Note: the PDK is modified. The flow below ran on ASAP7 with modified .lib files, in which the cells' delays, pin capacitances and power were randomly rescaled. The results are therefore not those of the original ASAP7. The other PDK files (.lef, .gds, wire RC) are unchanged.

`src/rtl/ft_tx_arbiter_if.sv`:
```
// ft_tx_arbiter_if: requester handshakes and FT600 TX FIFO write port
// shared by the two-channel TX arbiter.
//   slave  - arbiter side
//   master - requester / FIFO side
interface ft_tx_arbiter_if;
    logic        req0_valid;
    logic [15:0] req0_data;
    logic        req0_last;
    logic        req0_ready;

    logic        req1_valid;
    logic [15:0] req1_data;
    logic        req1_last;
    logic        req1_ready;

    logic        tx_en;
    logic [15:0] tx_in;
    logic        tx_full;

    logic        busy;
    logic        grant;

    modport slave (
        input  req0_valid, req0_data, req0_last,
        output req0_ready,
        input  req1_valid, req1_data, req1_last,
        output req1_ready,
        output tx_en, tx_in,
        input  tx_full,
        output busy, grant
    );

    modport master (
        output req0_valid, req0_data, req0_last,
        input  req0_ready,
        output req1_valid, req1_data, req1_last,
        input  req1_ready,
        input  tx_en, tx_in,
        output tx_full,
        input  busy, grant
    );
endinterface

```
`src/rtl/ft_tx_arbiter.sv`:
```
// ft_tx_arbiter: round-robin, packet-granular sharing of the FT600 245-mode
// TX FIFO write port between two 16-bit requesters. Each packet starts with
// a header {HDR_MAGIC, 7'b0, channel}; a packet is closed by a word with
// last=1 or forcibly after MAX_BURST payload words.
// Optional: define TX_TRAILER_EN to append a trailer {8'h5A, payload count}
// after every packet.
module ft_tx_arbiter #(
    parameter int unsigned MAX_BURST = 64,
    parameter logic [7:0]  HDR_MAGIC = 8'hA5
) (
    input  logic           clk,
    input  logic           rst,
    ft_tx_arbiter_if.slave bus
);

`ifdef TX_TRAILER_EN
    typedef enum logic [1:0] {IDLE, HEADER, BURST, TRAILER} state_t;
`else
    typedef enum logic [1:0] {IDLE, HEADER, BURST} state_t;
`endif

    localparam logic [7:0] LAST_IDX = 8'(MAX_BURST - 1);

    state_t      state_q, state_d;
    logic        grant_q, grant_d;
    logic        rr_q, rr_d;        // preferred channel for the next arbitration
    logic [7:0]  count_q, count_d;  // payload words of the current packet

    logic        g_valid;
    logic        g_last;
    logic [15:0] g_data;
    logic        xfer;
    logic        eop;

    // Select the granted requester and detect payload transfer / end of packet
    always_comb begin
        g_valid = grant_q ? bus.req1_valid : bus.req0_valid;
        g_last  = grant_q ? bus.req1_last  : bus.req0_last;
        g_data  = grant_q ? bus.req1_data  : bus.req0_data;
        xfer    = (state_q == BURST) && g_valid && !bus.tx_full;
        eop     = xfer && (g_last || (count_q == LAST_IDX));
    end

    // Next-state logic: arbitration, packet framing and burst counting
    always_comb begin
        state_d = state_q;
        grant_d = grant_q;
        rr_d    = rr_q;
        count_d = count_q;
        case (state_q)
            IDLE: begin
                if (bus.req0_valid || bus.req1_valid) begin
                    grant_d = (rr_q ? bus.req1_valid : bus.req0_valid) ? rr_q : !rr_q;
                    count_d = '0;
                    state_d = HEADER;
                end
            end
            HEADER: begin
                if (!bus.tx_full) state_d = BURST;
            end
            BURST: begin
                if (xfer) begin
                    count_d = count_q + 8'd1;
                    if (eop) begin
                        rr_d = !grant_q;
`ifdef TX_TRAILER_EN
                        state_d = TRAILER;
`else
                        state_d = IDLE;
`endif
                    end
                end
            end
`ifdef TX_TRAILER_EN
            TRAILER: begin
                if (!bus.tx_full) state_d = IDLE;
            end
`endif
            default: state_d = IDLE;
        endcase
    end

    // FSM and arbitration state registers
    always_ff @(posedge clk or posedge rst) begin
        if (rst) begin
            state_q <= IDLE;
            grant_q <= 1'b0;
            rr_q    <= 1'b0;
            count_q <= '0;
        end else begin
            state_q <= state_d;
            grant_q <= grant_d;
            rr_q    <= rr_d;
            count_q <= count_d;
        end
    end

    // FIFO write port and requester readies, qualified combinationally with tx_full
    always_comb begin
        bus.tx_en      = 1'b0;
        bus.tx_in      = '0;
        bus.req0_ready = 1'b0;
        bus.req1_ready = 1'b0;
        case (state_q)
            HEADER: begin
                bus.tx_en = !bus.tx_full;
                bus.tx_in = {HDR_MAGIC, 7'b0, grant_q};
            end
            BURST: begin
                bus.tx_en      = g_valid && !bus.tx_full;
                bus.tx_in      = g_data;
                bus.req0_ready = !grant_q && !bus.tx_full;
                bus.req1_ready = grant_q && !bus.tx_full;
            end
`ifdef TX_TRAILER_EN
            TRAILER: begin
                bus.tx_en = !bus.tx_full;
                bus.tx_in = {8'h5A, count_q};
            end
`endif
            default: ;
        endcase
    end

    // Status outputs come straight from registered state
    always_comb begin
        bus.busy  = (state_q != IDLE);
        bus.grant = grant_q;
    end

endmodule
```
`src/flat_wrapper.sv`:
```
// flat-port wrapper written by rule: the top's interface ports become plain ports
module ft_tx_arbiter_flat 
#(
    parameter int unsigned MAX_BURST = 64,
    parameter logic [7:0]  HDR_MAGIC = 8'hA5
)
  (clk, rst, bus_req0_valid, bus_req0_data, bus_req0_last, bus_req0_ready, bus_req1_valid, bus_req1_data, bus_req1_last, bus_req1_ready, bus_tx_en, bus_tx_in, bus_tx_full, bus_busy, bus_grant);
  ft_tx_arbiter_if bus_i ();
  input  logic clk;
  input  logic rst;
  input wire logic [$bits(bus_i.req0_valid)-1:0] bus_req0_valid;
  input wire logic [$bits(bus_i.req0_data)-1:0] bus_req0_data;
  input wire logic [$bits(bus_i.req0_last)-1:0] bus_req0_last;
  output wire logic [$bits(bus_i.req0_ready)-1:0] bus_req0_ready;
  input wire logic [$bits(bus_i.req1_valid)-1:0] bus_req1_valid;
  input wire logic [$bits(bus_i.req1_data)-1:0] bus_req1_data;
  input wire logic [$bits(bus_i.req1_last)-1:0] bus_req1_last;
  output wire logic [$bits(bus_i.req1_ready)-1:0] bus_req1_ready;
  output wire logic [$bits(bus_i.tx_en)-1:0] bus_tx_en;
  output wire logic [$bits(bus_i.tx_in)-1:0] bus_tx_in;
  input wire logic [$bits(bus_i.tx_full)-1:0] bus_tx_full;
  output wire logic [$bits(bus_i.busy)-1:0] bus_busy;
  output wire logic [$bits(bus_i.grant)-1:0] bus_grant;
  assign bus_i.req0_valid = bus_req0_valid;
  assign bus_i.req0_data = bus_req0_data;
  assign bus_i.req0_last = bus_req0_last;
  assign bus_req0_ready = bus_i.req0_ready;
  assign bus_i.req1_valid = bus_req1_valid;
  assign bus_i.req1_data = bus_req1_data;
  assign bus_i.req1_last = bus_req1_last;
  assign bus_req1_ready = bus_i.req1_ready;
  assign bus_tx_en = bus_i.tx_en;
  assign bus_tx_in = bus_i.tx_in;
  assign bus_i.tx_full = bus_tx_full;
  assign bus_busy = bus_i.busy;
  assign bus_grant = bus_i.grant;
  ft_tx_arbiter #(.MAX_BURST(MAX_BURST), .HDR_MAGIC(HDR_MAGIC)) u_core (.clk(clk), .rst(rst), .bus(bus_i));
endmodule
```
`config.mk`:
```
export PLATFORM = asap7
export DESIGN_NAME = ft_tx_arbiter_flat
export DESIGN_NICKNAME = d
export VERILOG_FILES = /design/src/rtl/ft_tx_arbiter_if.sv /design/src/rtl/ft_tx_arbiter.sv /design/src/flat_wrapper.sv
export SDC_FILE = /design/constraint.sdc
export NUM_CORES = 1
export LEC_CHECK = 0
export BUFFER_PORTS_ARGS = -buffer_cell BUFx2_ASAP7_75t_R
export CORE_UTILIZATION = 30
export CORNER = TC
export DETAILED_ROUTE_END_ITERATION = 10
export PLACE_DENSITY = 0.67
export SLEW_MARGIN = 40
export SYNTH_ARGS = -nofsm -noshare
export SYNTH_HDL_FRONTEND = slang
export SYNTH_SLANG_ARGS = --single-unit
export TC_NLDM_LIB_FILES = /design/modified/asap7sc7p5t_AO_RVT_TT_nldm_211120.lib /design/modified/asap7sc7p5t_INVBUF_RVT_TT_nldm_220122.lib /design/modified/asap7sc7p5t_OA_RVT_TT_nldm_211120.lib /design/modified/asap7sc7p5t_SIMPLE_RVT_TT_nldm_211120.lib /design/modified/asap7sc7p5t_SEQ_RVT_TT_nldm_220123.lib
export TNS_END_PERCENT = 30
```
`constraint.sdc`:
```
# times in ps, capacitances in fF
create_clock -name clk -period 293 [get_ports clk]
set_input_delay 43.95 -clock clk [delete_from_list [all_inputs] [get_ports clk]]
set_output_delay 43.95 -clock clk [all_outputs]
set_load 2 [all_outputs]
```
`asap7_excerpts/config.mk`:
```
# Some lines of asap7/config.mk
# The design's config.mk overrides what is set with ?=.
export DONT_USE_CELLS          = *x1p*_ASAP7* *xp*_ASAP7*
export DONT_USE_CELLS          += SDF* ICG*
export IO_PLACER_H             ?= M4
export IO_PLACER_V             ?= M5
export PLACE_DENSITY ?= 0.60
export MIN_ROUTING_LAYER       ?= M2
export MIN_CLK_ROUTING_LAYER   ?= M4
export MAX_ROUTING_LAYER       ?= M7
```
`asap7_excerpts/tech.lef`:
```
# Some lines of asap7/lef/asap7_tech_1x_201209.lef
LAYER M2
  TYPE ROUTING ;
  DIRECTION HORIZONTAL ;
  WIDTH 0.018 ;
  PITCH 0.045 0.036 ;
END M2
LAYER M3
  TYPE ROUTING ;
  DIRECTION VERTICAL ;
  PITCH 0.036 ;
  WIDTH 0.018 ;
END M3
LAYER M4
  TYPE ROUTING ;
  DIRECTION HORIZONTAL ;
  PITCH 0.048 ;
  WIDTH 0.024 ;
END M4
LAYER M5
  TYPE ROUTING ;
  DIRECTION VERTICAL ;
  PITCH 0.048 ;
  WIDTH 0.024 ;
END M5
LAYER M6
  TYPE ROUTING ;
  DIRECTION HORIZONTAL ;
  PITCH 0.064 ;
  WIDTH 0.032 ;
END M6
LAYER M7
  TYPE ROUTING ;
  DIRECTION VERTICAL ;
  PITCH 0.064 ;
  WIDTH 0.032 ;
  TYPE ROUTING ;
  DIRECTION VERTICAL ;
END M7
# Some lines of asap7/lef/asap7sc7p5t_28_R_1x_220121a.lef
SITE asap7sc7p5t
  CLASS CORE ;
  SIZE 0.054 BY 0.270 ;
END asap7sc7p5t
```
`asap7_excerpts/setRC.tcl`:
```
# Some lines of asap7/setRC.tcl
# kohm/um and fF/um, for estimates until the routed wires are extracted.
set_layer_rc -layer M2 -resistance 4.62311E-02 -capacitance 1.84542E-01
set_layer_rc -layer M3 -resistance 3.63251E-02 -capacitance 1.53955E-01
set_layer_rc -layer M4 -resistance 2.03083E-02 -capacitance 1.89434E-01
set_layer_rc -layer M5 -resistance 1.93005E-02 -capacitance 1.71593E-01
set_layer_rc -layer M6 -resistance 1.18619E-02 -capacitance 1.76146E-01
set_layer_rc -layer M7 -resistance 1.25311E-02 -capacitance 1.47030E-01
set_wire_rc -signal -resistance 3.23151E-02 -capacitance 1.73323E-01
set_wire_rc -clock -resistance 5.13971E-02 -capacitance 1.44549E-01
```
`asap7_excerpts/modified/cells.lib`:
```
/* modified .lib (not the original values) */
/* Excerpt of the modified library that the flow read. Cells: for some kinds of gate, the type with
   the most instances after synthesis of the first run. It also covers part of the worst setup path
   after layout of the first run. Some of that path's arcs have their delay table, with only the
   index points near the path's slews and loads. Of an arc's conditions, only those that set its
   delay on the path are kept. The other tables are samples, cut to their first index points. Units
   and nominal conditions, the same in each file, are given once. Other cells, attributes and tables
   are omitted. */
/* /design/modified/asap7sc7p5t_AO_RVT_TT_nldm_211120.lib (modified) */
library (asap7sc7p5t_AO_RVT_TT_nldm_211120) {
  delay_model : table_lookup;
  capacitive_load_unit (1,ff);
  leakage_power_unit : "1pW";
  time_unit : "1ps";
  voltage_unit : "1V";
  input_threshold_pct_fall : 50;
  input_threshold_pct_rise : 50;
  nom_voltage : 0.7;
  output_threshold_pct_fall : 50;
  output_threshold_pct_rise : 50;
  slew_lower_threshold_pct_fall : 10;
  slew_lower_threshold_pct_rise : 10;
  slew_upper_threshold_pct_fall : 90;
  slew_upper_threshold_pct_rise : 90;
  lu_table_template (delay_template_7x7_x1) {
    variable_1 : input_net_transition;
    variable_2 : total_output_net_capacitance;
  }
  power_lut_template (power_template_7x7_x1) {
    variable_1 : input_transition_time;
    variable_2 : total_output_net_capacitance;
  }
  cell (AO21x1_ASAP7_75t_R) {
    area : 0.08748;
    leakage_power () {
      value : 52.1732;
    }
    pin (Y) {
      direction : output;
      function : "(A1 * A2) + (B)";
      max_capacitance : 46.08;
      timing () {
        related_pin : "B";
        timing_sense : positive_unate;
        timing_type : combinational;
        when : "(!A1 * A2)";
        cell_fall (delay_template_7x7_x1) {
          index_1 ("5, 10");
          index_2 ("0.72, 1.44");
          values ( \
            "17.0642, 19.5662", \
            "18.0879, 20.5901" \
          );
        }
      }
      internal_power () {
        related_pin : "B";
        when : "(!A1 * !A2)";
        rise_power (power_template_7x7_x1) {
          index_1 ("5, 10, 20");
          index_2 ("0.72, 1.44, 2.88");
          values ( \
            "0.191026, 0.198688, 0.204961", \
            "0.183164, 0.190393, 0.196896", \
            "0.17546, 0.181553, 0.18976" \
          );
        }
      }
    }
    pin (A1) {
      direction : input;
      capacitance : 0.717272;
    }
    pin (A2) {
      direction : input;
      capacitance : 0.735326;
    }
    pin (B) {
      direction : input;
      capacitance : 0.736251;
    }
  }
}
/* /design/modified/asap7sc7p5t_INVBUF_RVT_TT_nldm_220122.lib (modified) */
library (asap7sc7p5t_INVBUF_RVT_TT_nldm_211120) {
  lu_table_template (delay_template_7x7_x1) {
    variable_1 : input_net_transition;
    variable_2 : total_output_net_capacitance;
  }
  cell (BUFx2_ASAP7_75t_R) {
    area : 0.0729;
    leakage_power () {
      value : 72.3058;
    }
    pin (Y) {
      direction : output;
      function : "A";
      max_capacitance : 92.16;
    }
    pin (A) {
      direction : input;
      capacitance : 0.630449;
    }
  }
  cell (BUFx3_ASAP7_75t_R) {
    area : 0.08748;
    pin (Y) {
      direction : output;
      function : "A";
      max_capacitance : 92.16;
      timing () {
        related_pin : "A";
        timing_sense : positive_unate;
        timing_type : combinational;
        cell_fall (delay_template_7x7_x1) {
          index_1 ("5, 10, 20, 40");
          index_2 ("1.44, 2.88, 5.76");
          values ( \
            "14.31, 16.2254, 19.4578", \
            "15.7663, 17.6871, 20.9183", \
            "18.9394, 20.8433, 24.0566", \
            "24.2766, 26.2795, 29.5994" \
          );
        }
      }
    }
    pin (A) {
      direction : input;
      capacitance : 0.742916;
    }
  }
  cell (BUFx6f_ASAP7_75t_R) {
    area : 0.1458;
    pin (Y) {
      direction : output;
      function : "A";
      max_capacitance : 184.32;
      timing () {
        related_pin : "A";
        timing_sense : positive_unate;
        timing_type : combinational;
        cell_fall (delay_template_7x7_x1) {
          index_1 ("5, 10, 20");
          index_2 ("2.88, 5.76, 11.52");
          values ( \
            "13.636, 15.5697, 18.8031", \
            "15.2098, 17.1451, 20.3851", \
            "18.2839, 20.1919, 23.4322" \
          );
        }
      }
    }
    pin (A) {
      direction : input;
      capacitance : 1.41939;
    }
  }
  cell (INVx1_ASAP7_75t_R) {
    area : 0.04374;
    leakage_power () {
      value : 47.0661;
    }
    pin (Y) {
      direction : output;
      function : "!A";
      max_capacitance : 46.08;
      timing () {
        related_pin : "A";
        timing_sense : negative_unate;
        timing_type : combinational;
        cell_rise (delay_template_7x7_x1) {
          index_1 ("5, 10, 20");
          index_2 ("0.72, 1.44");
          values ( \
            "7.80508, 11.1206", \
            "9.83028, 13.126", \
            "13.1003, 17.2535" \
          );
        }
      }
    }
    pin (A) {
      direction : input;
      capacitance : 0.626127;
    }
  }
}
/* /design/modified/asap7sc7p5t_OA_RVT_TT_nldm_211120.lib (modified) */
library (asap7sc7p5t_OA_RVT_TT_nldm_211120) {
  lu_table_template (delay_template_7x7_x1) {
    variable_1 : input_net_transition;
    variable_2 : total_output_net_capacitance;
  }
  cell (OAI21x1_ASAP7_75t_R) {
    area : 0.11664;
    leakage_power () {
      value : 61.6374;
    }
    pin (Y) {
      direction : output;
      function : "(!A1 * !A2) + (!B)";
      max_capacitance : 46.08;
      timing () {
        related_pin : "A1";
        timing_sense : negative_unate;
        timing_type : combinational;
        cell_rise (delay_template_7x7_x1) {
          index_1 ("5, 10, 20");
          index_2 ("0.72, 1.44");
          values ( \
            "11.4681, 14.6314", \
            "13.1519, 16.347", \
            "16.6447, 20.0055" \
          );
        }
      }
    }
    pin (A1) {
      direction : input;
      capacitance : 1.12352;
    }
    pin (A2) {
      direction : input;
      capacitance : 0.962022;
    }
    pin (B) {
      direction : input;
      capacitance : 1.2632;
    }
  }
}
/* /design/modified/asap7sc7p5t_SIMPLE_RVT_TT_nldm_211120.lib (modified) */
library (asap7sc7p5t_SIMPLE_RVT_TT_nldm_211120) {
  lu_table_template (delay_template_7x7_x1) {
    variable_1 : input_net_transition;
    variable_2 : total_output_net_capacitance;
  }
  power_lut_template (power_template_7x7_x1) {
    variable_1 : input_transition_time;
    variable_2 : total_output_net_capacitance;
  }
  cell (AND2x2_ASAP7_75t_R) {
    area : 0.08748;
    leakage_power () {
      value : 67.4037;
    }
    pin (Y) {
      direction : output;
      function : "(A * B)";
      max_capacitance : 92.16;
      timing () {
        related_pin : "B";
        timing_sense : positive_unate;
        timing_type : combinational;
        cell_fall (delay_template_7x7_x1) {
          index_1 ("5, 10");
          index_2 ("1.44, 2.88, 5.76");
          values ( \
            "28.5114, 33.1531, 41.1", \
            "31.0468, 35.7142, 43.6568" \
          );
        }
      }
      internal_power () {
        related_pin : "B";
        rise_power (power_template_7x7_x1) {
          index_1 ("5, 10, 20");
          index_2 ("1.44, 2.88, 5.76");
          values ( \
            "0.208365, 0.217799, 0.227458", \
            "0.204341, 0.21367, 0.223551", \
            "0.197091, 0.202506, 0.211123" \
          );
        }
      }
    }
    pin (A) {
      direction : input;
      capacitance : 0.63799;
    }
    pin (B) {
      direction : input;
      capacitance : 0.694745;
    }
  }
  cell (AND2x4_ASAP7_75t_R) {
    area : 0.1458;
    pin (Y) {
      direction : output;
      function : "(A * B)";
      max_capacitance : 184.32;
      timing () {
        related_pin : "B";
        timing_sense : positive_unate;
        timing_type : combinational;
        cell_fall (delay_template_7x7_x1) {
          index_1 ("5, 10, 20, 40");
          index_2 ("2.88, 5.76");
          values ( \
            "27.4743, 32.0223", \
            "29.9296, 34.5277", \
            "35.3779, 39.9661", \
            "44.8661, 49.5493" \
          );
        }
      }
    }
    pin (A) {
      direction : input;
      capacitance : 1.35012;
    }
    pin (B) {
      direction : input;
      capacitance : 1.30207;
    }
  }
  cell (NAND2x1_ASAP7_75t_R) {
    area : 0.08748;
    leakage_power () {
      value : 87.5861;
    }
    pin (Y) {
      direction : output;
      function : "(!A) + (!B)";
      max_capacitance : 46.08;
      timing () {
        related_pin : "A";
        timing_sense : negative_unate;
        timing_type : combinational;
        cell_rise (delay_template_7x7_x1) {
          index_1 ("5, 10, 20");
          index_2 ("0.72, 1.44");
          values ( \
            "14.943, 19.2115", \
            "17.4132, 21.8218", \
            "22.681, 27.0065" \
          );
        }
      }
    }
    pin (A) {
      direction : input;
      capacitance : 1.20802;
    }
    pin (B) {
      direction : input;
      capacitance : 1.2082;
    }
  }
  cell (NOR2x1_ASAP7_75t_R) {
    area : 0.08748;
    leakage_power () {
      value : 36.1076;
    }
    pin (Y) {
      direction : output;
      function : "(!A * !B)";
      max_capacitance : 46.08;
      timing () {
        related_pin : "A";
        timing_sense : negative_unate;
        timing_type : combinational;
        cell_rise (delay_template_7x7_x1) {
          index_1 ("5, 10, 20");
          index_2 ("0.72, 1.44, 2.88");
          values ( \
            "11.1104, 14.469, 21.0856", \
            "12.9104, 16.2955, 22.9465", \
            "15.7682, 19.535, 26.2217" \
          );
        }
      }
    }
    pin (A) {
      direction : input;
      capacitance : 1.35184;
    }
    pin (B) {
      direction : input;
      capacitance : 1.37319;
    }
  }
  cell (OR3x1_ASAP7_75t_R) {
    area : 0.08748;
    leakage_power () {
      value : 58.284;
    }
    pin (Y) {
      direction : output;
      function : "(A) + (B) + (C)";
      max_capacitance : 46.08;
      timing () {
        related_pin : "A";
        timing_sense : positive_unate;
        timing_type : combinational;
        cell_rise (delay_template_7x7_x1) {
          index_1 ("5, 10, 20");
          index_2 ("0.72, 1.44");
          values ( \
            "14.7682, 18.1652", \
            "16.6282, 20.0187", \
            "19.8195, 23.2182" \
          );
        }
      }
    }
    pin (A) {
      direction : input;
      capacitance : 0.621084;
    }
    pin (B) {
      direction : input;
      capacitance : 0.580715;
    }
    pin (C) {
      direction : input;
      capacitance : 0.581015;
    }
  }
  cell (TIEHIx1_ASAP7_75t_R) {
    area : 0.04374;
    leakage_power () {
      value : 0.482258;
    }
    pin (H) {
      direction : output;
      function : "1";
    }
  }
  cell (XNOR2x2_ASAP7_75t_R) {
    area : 0.16038;
    leakage_power () {
      value : 132.461;
    }
    pin (Y) {
      direction : output;
      function : "(A * B) + (!A * !B)";
      max_capacitance : 92.16;
      timing () {
        related_pin : "A";
        timing_sense : positive_unate;
        timing_type : combinational;
        when : "B";
        cell_rise (delay_template_7x7_x1) {
          index_1 ("5, 10");
          index_2 ("1.44, 2.88, 5.76");
          values ( \
            "25.4723, 29.7711, 37.1535", \
            "26.8153, 31.1136, 38.4975" \
          );
        }
      }
    }
    pin (A) {
      direction : input;
      capacitance : 1.22555;
    }
    pin (B) {
      direction : input;
      capacitance : 1.18484;
    }
  }
}
/* /design/modified/asap7sc7p5t_SEQ_RVT_TT_nldm_220123.lib (modified) */
library (asap7sc7p5t_SEQ_RVT_TT_nldm_220123) {
  lu_table_template (delay_template_7x7) {
    variable_1 : input_net_transition;
    variable_2 : total_output_net_capacitance;
  }
  power_lut_template (passive_power_template_7x1) {
    variable_1 : input_transition_time;
  }
  cell (DFFASRHQNx1_ASAP7_75t_R) {
    area : 0.37908;
    leakage_power () {
      value : 262.585;
    }
    pin (QN) {
      direction : output;
      function : "IQN";
      max_capacitance : 46.08;
      timing () {
        related_pin : "CLK";
        timing_sense : non_unate;
        timing_type : rising_edge;
        cell_fall (delay_template_7x7) {
          index_1 ("10, 20, 40, 80");
          index_2 ("0.72, 1.44, 2.88");
          values ( \
            "62.132, 68.8366, 79.2872", \
            "65.993, 72.6994, 83.1521", \
            "72.4997, 79.2142, 89.67", \
            "81.9284, 88.6651, 99.1239" \
          );
        }
      }
    }
    pin (CLK) {
      direction : input;
      capacitance : 0.527705;
      internal_power () {
        when : "(!D * !RESETN * !SETN * !QN)";
        rise_power (passive_power_template_7x1) {
          index_1 ("5, 10, 20");
          values ( \
            "0.299056, 0.295801, 0.290335" \
          );
        }
      }
    }
    pin (D) {
      direction : input;
      capacitance : 0.640314;
    }
    pin (RESETN) {
      direction : input;
      capacitance : 0.843361;
    }
    pin (SETN) {
      direction : input;
      capacitance : 1.23057;
    }
    ff (IQN,IQNN) {
      clear : "!SETN";
      clocked_on : "CLK";
      next_state : "!D";
      preset : "!RESETN";
    }
  }
}
```
Results with the modified .lib:
After elaboration in Yosys (flattened, before gate mapping) --
Cells that the tools add are included.
Word-level totals: register bits after elaboration 12, bits of input ports 39, word-level logic and storage cells 47
Operators by class: add/subtract/negate cells 1, equal/unequal tests 7, muxes and demuxes 17, reductions and logical operators 18
Operators by type and width (count):
- 16-bit case mux with 2 select lines | 1
- 16-bit 2-to-1 mux | 1
- 8-bit 2-to-1 mux | 2
- 8-bit case mux with 2 select lines | 1
- 8-bit by 1-bit adder with 8-bit output (second input constant) | 1
- 8-bit by 6-bit == test with 1-bit output (second input constant) | 1
- 2-bit 2-to-1 mux | 4
- 1-bit logical AND | 6
- 1-bit 2-to-1 mux | 6
- 2-bit by 1-bit inequality test with 1-bit output (second input constant) | 3
- 2-bit case mux with 3 select lines | 1
- 3-bit AND reduction | 2
- 4-bit AND reduction | 1
- 2-bit nonzero test | 2
- 1-bit zero test | 3
- 2-bit by 1-bit == test with 1-bit output (second input constant) | 1
- 2-bit == test (second input constant) | 1
- 2-bit zero test | 1
- 1-bit logical OR | 2
- 2-bit inequality test (second input constant) | 1
- 1-bit case mux with 2 select lines | 1
- 2-bit AND reduction | 1

Longest topological paths before layout --
Gate-level depths: netlist of the first run.
word-level depth 7, gate-level depth with buffers 7

Worst setup path before layout of the first run --
OpenSTA, ideal clock, no wires.
path kind register to register, start register u_core.count_q[0], end register u_core.rr_q, library setup time 9.9 ps, arrival 321.4 ps, data required time 283.1 ps, slack -38.3 ps, cell stages (with the launch flop) 6, path buffers 0, period minus slack after synthesis 331.3 ps, path through DFFASRHQNx1 > OR4x2 > OR5x1 > OA211x2 > OR3x1 > AND2x4
Between the ends: cells in the longest elaborated chain, start to end 4
RTL lines:
- from (decl) | line ft_tx_arbiter.sv:27 | logic [7:0] count_q, count_d;
- from (signal assigned) | line ft_tx_arbiter.sv:94 | count_q <= count_d;
- 8-bit by 6-bit == test with 1-bit output | line ft_tx_arbiter.sv:41 | eop = xfer && (g_last || (count_q == LAST_IDX));
- 1-bit logical OR | line ft_tx_arbiter.sv:41
- 1-bit logical AND | line ft_tx_arbiter.sv:41
- 3-bit AND reduction (no source line)
- to (signal assigned) | line ft_tx_arbiter.sv:93 | rr_q <= rr_d;
- to (decl) | line ft_tx_arbiter.sv:26 | logic rr_q, rr_d;
No other way between the ends. A chain may end at the register's enable or synchronous reset.

Worst setup path after layout of the first run --
start register u_core.grant_q (netlist: u_core.bus.grant), end output bus_tx_in[5]
Between the ends: cells in the longest elaborated chain, start to end 2
RTL lines:
- from (decl) | line ft_tx_arbiter.sv:25 | logic grant_q, grant_d;
- from (signal assigned) | line ft_tx_arbiter.sv:92 | grant_q <= grant_d;
- 16-bit 2-to-1 mux | line ft_tx_arbiter.sv:39 | g_data = grant_q ? bus.req1_data : bus.req0_data;
- 16-bit case mux with 2 select lines | line ft_tx_arbiter.sv:104 | case (state_q)
- to (decl) | line flat_wrapper.sv:20 | output wire logic [$bits(bus_i.tx_in)-1:0] bus_tx_in;
No other way between the ends.

Cells and area after synthesis of the first run, for the excerpt's cell types --
Cells by type:
- AND2x2 | count 32, area of all instances 2.799 um^2
- AO21x1 | count 24, area of all instances 2.100 um^2
- INVx1 | count 15, area of all instances 0.656 um^2
- DFFASRHQNx1 | count 12, area of all instances 4.549 um^2
- OAI21x1 | count 7, area of all instances 0.816 um^2
- OR3x1 | count 6, area of all instances 0.525 um^2
- BUFx2 | count 6, area of all instances 0.437 um^2
- NAND2x1 | count 4, area of all instances 0.350 um^2
- NOR2x1 | count 4, area of all instances 0.350 um^2
- BUFx3 | count 2, area of all instances 0.175 um^2
- XNOR2x2 | count 1, area of all instances 0.160 um^2
- AND2x4 | count 1, area of all instances 0.146 um^2
- TIEHIx1 | count 1, area of all instances 0.044 um^2
- other types (15) | count 29, area of all instances 3.383 um^2
- total | count 144, area of all instances 16.490 um^2

Cell delays on the worst setup path of the routed design of the first run --
With extracted wires. A load is pins plus wire; the timer also models wire resistance, so a delay can differ from the table's value at that load.
Start of the path: path kind register to output, launch clock arrival 37.8 ps
Arc by arc:
- DFFASRHQNx1 | timing arc CLK->QN, edge in and out rise->fall, wire delay to the input 0.0 ps, slew at the input 24.1 ps, fanout 2, load capacitance 1.57 fF, cell delay 75.0 ps
- BUFx3 | timing arc A->Y, edge in and out fall->fall, wire delay to the input 0.1 ps, slew at the input 33.0 ps, fanout 4, load capacitance 4.75 fF, cell delay 26.3 ps
- BUFx6f | timing arc A->Y, edge in and out fall->fall, wire delay to the input 0.3 ps, slew at the input 14.3 ps, fanout 7, load capacitance 9.37 fF, cell delay 20.0 ps
- AND2x4 | timing arc B->Y, edge in and out fall->fall, wire delay to the input 1.1 ps, slew at the input 14.6 ps, fanout 1, load capacitance 0.95 fF, cell delay 29.4 ps
- AO21x1 | timing arc B->Y, edge in and out fall->fall, wire delay to the input 0.1 ps, slew at the input 9.8 ps, fanout 1, load capacitance 0.74 fF, cell delay 18.1 ps
- AND2x2 | timing arc B->Y, edge in and out fall->fall, wire delay to the input 0.1 ps, slew at the input 8.1 ps, fanout 1, load capacitance 0.90 fF, cell delay 28.3 ps
- BUFx3 | timing arc A->Y, edge in and out fall->fall, wire delay to the input 0.1 ps, slew at the input 12.1 ps, fanout 1, load capacitance 2.11 fF, cell delay 17.3 ps
End of the path: arrival 254.0 ps, data required time 249.0 ps, slack -5.0 ps

Results with the modified .lib:
==> results of run 1 <==
report_power, final:
part	switching, mW	total [mW]	internal, mW
logic	0.197	0.521	0.324
registers	0.0112	0.0779	0.0667
clock network	0.0191	0.0553	0.0362
metal layers:
metal	GRT usage	share of wire	vias up
M1	-	-	663
M2	0.121	0.35	861
M3	0.126	0.47	110
M4	0.0461	0.14	25
M5	0.0190	0.039	0
M6	0	0	0
M7	0	0	-
registers in the layout (all words and copies together), names as in the netlist:
signal,count
u_core.bus.grant,1
u_core.count_q,8
u_core.rr_q,1
u_core.state_q,2
per-stage QoR:
step | hold slack (ps) | utilization
after floorplan | 47.4 | -
after CTS | 23.9 | 0.496
after global placement | 71.3 | 0.448
after detailed placement | 71.2 | 0.448
final | 24.4 | 0.497
after global routing | 23.5 | 0.497
logic make-up (layout without fill, tap and decap cells):
logic type / Yosys count / count (layout) / share of synthesized area
flip-flops: 12 / 12 / 0.276
XOR/XNOR: 1 / 1 / 0.00973
AO/OA/AOI/OAI: 47 / 47 / 0.298
AND/OR/NAND/NOR: 60 / 60 / 0.337
other: 1 / 12 / 0.00265
buffers and inverters: 23 / 106 / 0.0769
what timing repair did:
| action | 4_1_cts | 5_1_grt |
|---|---|---|
| resized for setup | 37 | 1 |
| setup endpoints to repair | 23 | 23 |
| setup buffers | 9 | 0 |
| cloned | 2 | 0 |
| pin swaps | 15 | 4 |
critical path, cell delays in order, from the launching register on:
cell,delay (ps)
DFFASRHQNx1,75
BUFx3,26
BUFx6f,20
AND2x4,29
AO21x1,18
AND2x2,28
BUFx3,17
worst min path at each step:
stage                           start                 to  slack [ps]
after floorplan           bus_tx_full  u_core.state_q[0]          47
after global placement    bus_tx_full  u_core.state_q[0]          71
after detailed placement  bus_tx_full  u_core.state_q[0]          71
after CTS                 bus_tx_full  u_core.state_q[0]          24
after global routing      bus_tx_full  u_core.state_q[0]          24
final                     bus_tx_full  u_core.state_q[0]          24
synthesized netlist by cell type, drive strengths merged:
cell       instances
OA31               1
AOI22              1
XNOR2              1
NOR2               4
INV               15
OAI21              7
OR2                3
NAND3              1
DFFASRHQN         12
OR3                6
AND2              33
OA21               4
OR5                2
AO32               1
AND3               3
AOI21              3
TIEHI              1
OA211              3
NAND2              5
AO21              24
OR4                3
AO221              1
AO22               2
BUF                8
cell type report:
class                   count  area (sq um)  share of cell area
multi-input cells         108          11.6               0.437
flip-flops and latches     12          4.55               0.171
inverters                  15         0.700              0.0263
repair buffers             87          7.23               0.272
well taps                  54          1.57              0.0592
clock buffers               4         0.394              0.0148
tie cells                  12         0.525              0.0197
==> flow_summary.ini, run 1 <==
[synth]
yosys-top-cells-area = DFFASRHQNx1 28%, AND2x2 17%, AO21x1 13%
synth_area_sq_um = 16.5
ys_ff_latch = 12
seq_area_frac_synth = 0.276
yosysUniqueCellTypes = 28
postSynthAreaPerCell_sq_um = 0.115
yosys.area.top_type = DFFASRHQNx1
synthCells = 144
synth_top_area_share = 0.276
yosys_warnings = 1

[outcome]
violations = setup timing
status = finished, violations left

[sta]
slew_headroom = 0.592
finalCritPeriodShare = 1.02
finalHoldViolCount = 0
final.min_clock_period_ps = 298
tns_ps = -57.5
rsz0062_at_grt = true
setup_viol = 20
worstMarginPinSlew_ps = 131
layout_setup_ws_ps = -4.97
max_freq_mhz = 3360
finClkSkew_ps = 3.75
maxSlewViolCount = 0

[placed_design]
post_dp_cell_area_sq_um = 24.0
place_hpwl_um = 338
place_inst = 277
place.gp.congestion = 0.511
numPortBuffers = 59
pre_cts_slack_ps = -5.02

[clock_network]
cts_root_buf = BUFx2
tritoncts = built
clk_path_buf_depth = 2
holdBufCountCts = 0
cts_made_buffers = 3
clkLatencyLatePin_ps = 38
h-tree-depth = 1
path_clk_slew_ps = 24
cts_sinks = 12

[die]
die_h_um = 9.41
core_area_sq_um = 53.5
rows = 27
die_w_um = 9.41
initial_core_util = 0.308
die_area_sq_um = 88.6
io_pins = 60

[job]
drv_cap = 0

[finish]
final_cells = 292
insertedDiodeCount = 0
area_growth_syn_to_layout_pct = 61.4
n_fill_cell = 294
layout-drive-gt1-share = 0.601
final_common_cell = BUFx2
fin_area_sq_um = 26.6
final_nets = 278
final_cell_mix = 49 x BUFx2, 36 x BUFx3, 24 x AO21x1

[grt]
overflow = 0
track_usage = 0.0640
grt_pass1_vias = 1620
grt_max_degree = 15
grt_pass1_wl_um = 721

[worst_setup_path]
reg2reg_to = u_core.rr_q
start_kind = flop
crit_type = flop to output port
reg2reg_depth = 5
cp.required_ps = 249
path_max_fanout = 7
arrival_ps = 254
cp-endpoint = bus_tx_in[5]
r2r_slack_ps = -2
r2r-start = u_core.count_q[0]
critical_path.startpoint = u_core.bus.grant
worstSetupEndpointType = output port

[route]
drc_errors = 0
postRouteAntennaNets = 0
vias = 1659
route.m4.wl_um = 63
viasPerCell = 5.68
drt_iter0_drc = 26
firstDrtPassIters = 3
m2_length_um = 151
wl_m3_um = 203
totalWireLength_um = 436
routedWlPerCell_um = 1.49

[power_and_ir_drop]
leakage_nw = 13.4
total_power_uw = 655
power_density_nw_per_um2 = 24600
peakVddDrop_uv = 4920

[worst_hold_path]
holdCritPathClass = primary input to flop
worstHoldPathCells = 2
Power figures use the tool's default switching activity.
==> inputs of run 2 (changes only) <==
- CORE_MARGIN: default -> 1.2
- PLACE_DENSITY: 0.67 -> 0.65
- clock period: 293 -> 297 ps (I/O delays scaled with it)
Results with the modified .lib:
==> run 2 against run 1 <==
Net effect: the flow still finishes with violations (setup timing); total power shrank 6.4%; flip-flop and latch count unchanged; hold slack better by 3.1 ps; clock power down 39%; critical path type unchanged.
==> flow_summary.ini, run 2 (synthesized netlist as in run 1, its figures left out) <==
[finish]
n_fill_cell = 282
fin_area_sq_um = 26.0
top_regs = u_core.count_q x8, u_core.state_q x2
layout-drive-gt1-share = 0.589
largest_reg_flops = 8
final_nets = 277
final_common_cell = BUFx2
insertedDiodeCount = 0
area_growth_syn_to_layout_pct = 57.7
largest-register = u_core.count_q
final_cell_mix = 48 x BUFx2, 35 x BUFx3, 24 x AO21x1

[worst_setup_path]
arrival_ps = 267
r2r-start = u_core.bus.grant
r2r_slack_ps = -3
path_max_fanout = 4
cp.required_ps = 252
start_kind = flop
reg2reg_to = u_core.count_q[1]
worstSetupEndpointType = output port
reg2reg_depth = 6
crit_type = flop to output port

[clock_network]
holdBufCountCts = 0
tritoncts = built
h-tree-depth = 1
clkLatencyLatePin_ps = 36
cts_root_buf = BUFx2
cts_made_buffers = 3
path_clk_slew_ps = 21
cts_sinks = 12
clk_path_buf_depth = 2

[route]
drt_iter0_drc = 11
firstDrtPassIters = 3
viasPerCell = 5.51
highest_layer = M5
drc_errors = 0
vias = 1586
routedWlPerCell_um = 1.48
totalWireLength_um = 426
m2_length_um = 155
wl_m3_um = 181
route.m4.wl_um = 63
postRouteAntennaNets = 0

[die]
io_pins = 60
die_h_um = 9.81
die_w_um = 9.81
rows = 26
core_area_sq_um = 51.6
die_area_sq_um = 96.3
initial_core_util = 0.320

[sta]
finalCritPeriodShare = 1.05
setup_viol = 16
maxSlewViolCount = 0
layout_setup_ws_ps = -14.4
finClkSkew_ps = 2.93
tns_ps = -98.8
finalHoldViolCount = 0
final.min_clock_period_ps = 311
slew_headroom = 0.587
worstMarginPinSlew_ps = 132
rsz0062_at_grt = true
max_freq_mhz = 3210

[grt]
grt_pass1_wl_um = 704
grt_max_degree = 21
grt_pass1_vias = 1602
track_usage = 0.0557
overflow = 0

[power_and_ir_drop]
power_density_nw_per_um2 = 23600
total_power_uw = 613
peakVddDrop_uv = 5400
leakage_nw = 13.1

[placed_design]
place.gp.congestion = 0.519
post_dp_cell_area_sq_um = 23.8
place_hpwl_um = 347
numPortBuffers = 59

[outcome]
status = finished, violations left
violations = setup timing

[worst_hold_path]
holdCritPathClass = primary input to asynchronous set/reset pin

[job]
drv_cap = 0
-- run 2: area by class of cell --
class / instances / area, sq um / area share
clock buffer: 3 / 0.219 / 0.00841
tie: 12 / 0.525 / 0.0202
timing repair buffer: 86 / 7.22 / 0.277
sequential: 12 / 4.55 / 0.175
tap: 52 / 1.52 / 0.0583
multi-input combinational: 108 / 11.3 / 0.434
inverter: 15 / 0.700 / 0.0269
-- run 2: worst max path at each step --
stage	slack [ps]	startpoint	endpoint	cells past startpoint
after global routing	-24	u_core.bus.grant	bus_tx_en	6
after CTS	-16	u_core.bus.grant	bus_tx_en	6
final	-14	u_core.bus.grant	bus_tx_en	6
after global placement	4	u_core.bus.grant	u_core.count_q[1]	5
after detailed placement	0.9	u_core.bus.grant	u_core.count_q[1]	5
after floorplan	-20	u_core.count_q[0]	u_core.rr_q	5
-- run 2: what timing repair did --
| action | in CTS | in global routing |
|---|---|---|
| resized for setup | 31 | 7 |
| setup endpoints to repair | 20 | 22 |
| hold endpoints to repair | 0 | 0 |
| setup buffers | 7 | 0 |
| pin swaps | 11 | 4 |
| cloned | 2 | 0 |
-- run 2: stage by stage --
stage          hold slack [ps]  setup slack (ps)  instances  utilization
5_1_grt                   28.1             -23.8        288        0.505
3_5_place_dp              72.2             0.919        276        0.462
2_1_floorplan             48.0             -20.3        155            -
4_1_cts                   28.0             -15.9        288        0.500
6_report                  27.5             -14.4        288        0.505
3_3_place_gp              72.0              3.70        276        0.462
-- run 2: worst max-delay path, cell delays in order, from the launching register on --
cell and delay [ps]:
DFFASRHQNx1 82, AND2x2 43, AOI21x1 12, OR4x1 44
BUFx3 21, OAI21x1 9, BUFx3 19
-- run 2: layer usage --
metal	GRT usage	up-vias
M1	-	660
M2	0.110	796
M3	0.0976	98
M4	0.0404	32
M5	0.0272	0
M6	0	0
M7	0	-
-- run 2: power by group --
group / switching, mW / total, mW / internal [mW]
clock network: 0.0166 / 0.0340 / 0.0173
registers: 0.0123 / 0.0783 / 0.0660
logic: 0.187 / 0.501 / 0.313
==> inputs of run 3 (changes only) <==
- TNS_END_PERCENT: 30 -> 5
Results with the modified .lib:
==> run 3 against run 2 <==
Net effect: the flow still finishes with violations (setup timing); wire length rose by 6.8%; hold slack got worse by 1.9 ps; register-to-register slack worse by 3 ps; total power grew 0.73%; flip-flop and latch count unchanged; sequential share of layout area increased by 0.42 points; critical path depth shrank 1; critical endpoint is now bus_tx_in[5].
==> flow_summary.ini, run 3 (synthesized netlist as in run 1, its figures left out) <==
[outcome]
status = finished, violations left
violations = setup timing

[clock_network]
clk_path_buf_depth = 2
cts_sinks = 12
cts_made_buffers = 3
tritoncts = built
h-tree-depth = 1
path_clk_slew_ps = 21
cts_root_buf = BUFx2
clkLatencyLatePin_ps = 36

[worst_setup_path]
cpMostUsedCell = AND2x2
path_max_fanout = 18
critical_path.slowest_cell = DFFASRHQNx1
path_delay_family = flip-flops
r2r_slack_ps = -6
worstSetupEndpointType = output port
crit_type = flop to output port
r2r-start = u_core.count_q[3]
arrival_ps = 264
start_kind = flop
cp_num_buf_inv = 2
cp.required_ps = 252
critPathMaxStageDelay_ps = 83
reg2reg_depth = 5
reg2reg_to = u_core.rr_q
path_cells = BUFx5 -> AND2x2 -> AO21x1 -> AND2x2 -> BUFx2

[power_and_ir_drop]
leakage_nw = 12.2
sequentialPowerShare = 0.127
pwr-share-clk = 0.087
power_frac_comb = 0.786
total_power_uw = 617
switching_power_uw = 213
p_int_uw = 405
power_density_nw_per_um2 = 24300
swShare = 0.345
peakVddDrop_uv = 4860

[finish]
fin_area_sq_um = 25.4
top_regs = u_core.count_q x8, u_core.state_q x2
multi_input_area_sq_um = 10.8
final_nets = 276
largest_reg_flops = 8
area_growth_syn_to_layout_pct = 54.0
final_cells = 288
largest-register = u_core.count_q
final_util = 0.493
final_cell_mix = 55 x BUFx2, 29 x AND2x2, 28 x BUFx3
layout-drive-gt1-share = 0.589
insertedDiodeCount = 0
regArea_sq_um = 4.55
n_fill_cell = 305
final_common_cell = BUFx2

[grt]
use_m4 = 0.0175
grt_pass1_vias = 1607
overflow = 0
track_usage = 0.0591
grt_max_degree = 19
grtUsagem3 = 0.115
grt_pass1_wl_um = 755
m2_usage = 0.123
grt.busiest_layer = M2

[worst_hold_path]
holdCritPathClass = primary input to asynchronous set/reset pin

[sta]
slew_headroom = 0.597
finClkSkew_ps = 2.61
finalCritPeriodShare = 1.04
finalHoldViolCount = 0
fin_hold_ws_ps = 25.6
max_freq_mhz = 3240
final.min_clock_period_ps = 309
rsz0062_at_grt = true
layout_setup_ws_ps = -11.6
setup_viol = 21
tns_ps = -180
worstMarginPinSlew_ps = 129
maxSlewViolCount = 0

[route]
viasPerCell = 5.61
firstDrtPassIters = 2
routedWlPerCell_um = 1.58
vias = 1615
totalWireLength_um = 455
drc_errors = 0
postRouteAntennaNets = 0
drt_iter0_drc = 6

[die]
io_pins = 60
die_h_um = 9.81
rows = 26
core_area_sq_um = 51.6
initial_core_util = 0.320
die_area_sq_um = 96.3
die_w_um = 9.81

[placed_design]
pre_cts_slack_ps = -2.87
place.gp.congestion = 0.544
place_inst = 278
post_dp_cell_area_sq_um = 24.0
numPortBuffers = 59
place_hpwl_um = 365

[job]
drv_cap = 0
[run 3: worst max-delay path by stage]
| stage | startpoint | endpoint | slack (ps) | cells after the start |
|---|---|---|---|---|
| 3_3_place_gp | u_core.count_q[2] | u_core.rr_q | 0.2 | 5 |
| 4_1_cts | u_core.state_q[1] | bus_req1_ready | -17 | 5 |
| 6_report | u_core.bus.grant | bus_tx_in[5] | -12 | 5 |
| 3_5_place_dp | u_core.count_q[3] | u_core.rr_q | -3 | 5 |
| 2_1_floorplan | u_core.count_q[0] | u_core.rr_q | -20 | 5 |
| 5_1_grt | u_core.bus.grant | bus_tx_in[4] | -20 | 5 |
[run 3: power groups by stage]
stage | clock network, mW | logic [mW] | registers, mW
after CTS | 0.0544 | 0.472 | 0.0780
after global routing | 0.0563 | 0.503 | 0.0796
after floorplan | 0 | 0.290 | 0.0859
after global placement | 0 | 0.441 | 0.0792
final | 0.0536 | 0.485 | 0.0787
after detailed placement | 0 | 0.441 | 0.0791
[run 3: cell type report]
cell class | instances | share of cell area
multi-input cells | 108 | 0.426
tie cells | 12 | 0.0207
clock buffers | 4 | 0.0155
well taps | 52 | 0.0597
repair buffers | 85 | 0.272
flip-flops and latches | 12 | 0.179
inverters | 15 | 0.0270
[run 3: timing repair]
| item | 4_1_cts | 5_1_grt |
|---|---|---|
| gates cloned | 2 | 0 |
| setup endpoints to repair | 20 | 23 |
| gates resized for setup | 12 | 6 |
| setup buffers | 3 | 1 |
| pin swaps | 3 | 3 |
| hold buffers | 0 | 0 |
[run 3: metal layers]
layer / up-vias / wire length [um]
M7: - / 0
M6: 0 / 0
M2: 814 / 167
M1: 659 / -
M5: 0 / 42
M3: 93 / 207
M4: 49 / 37
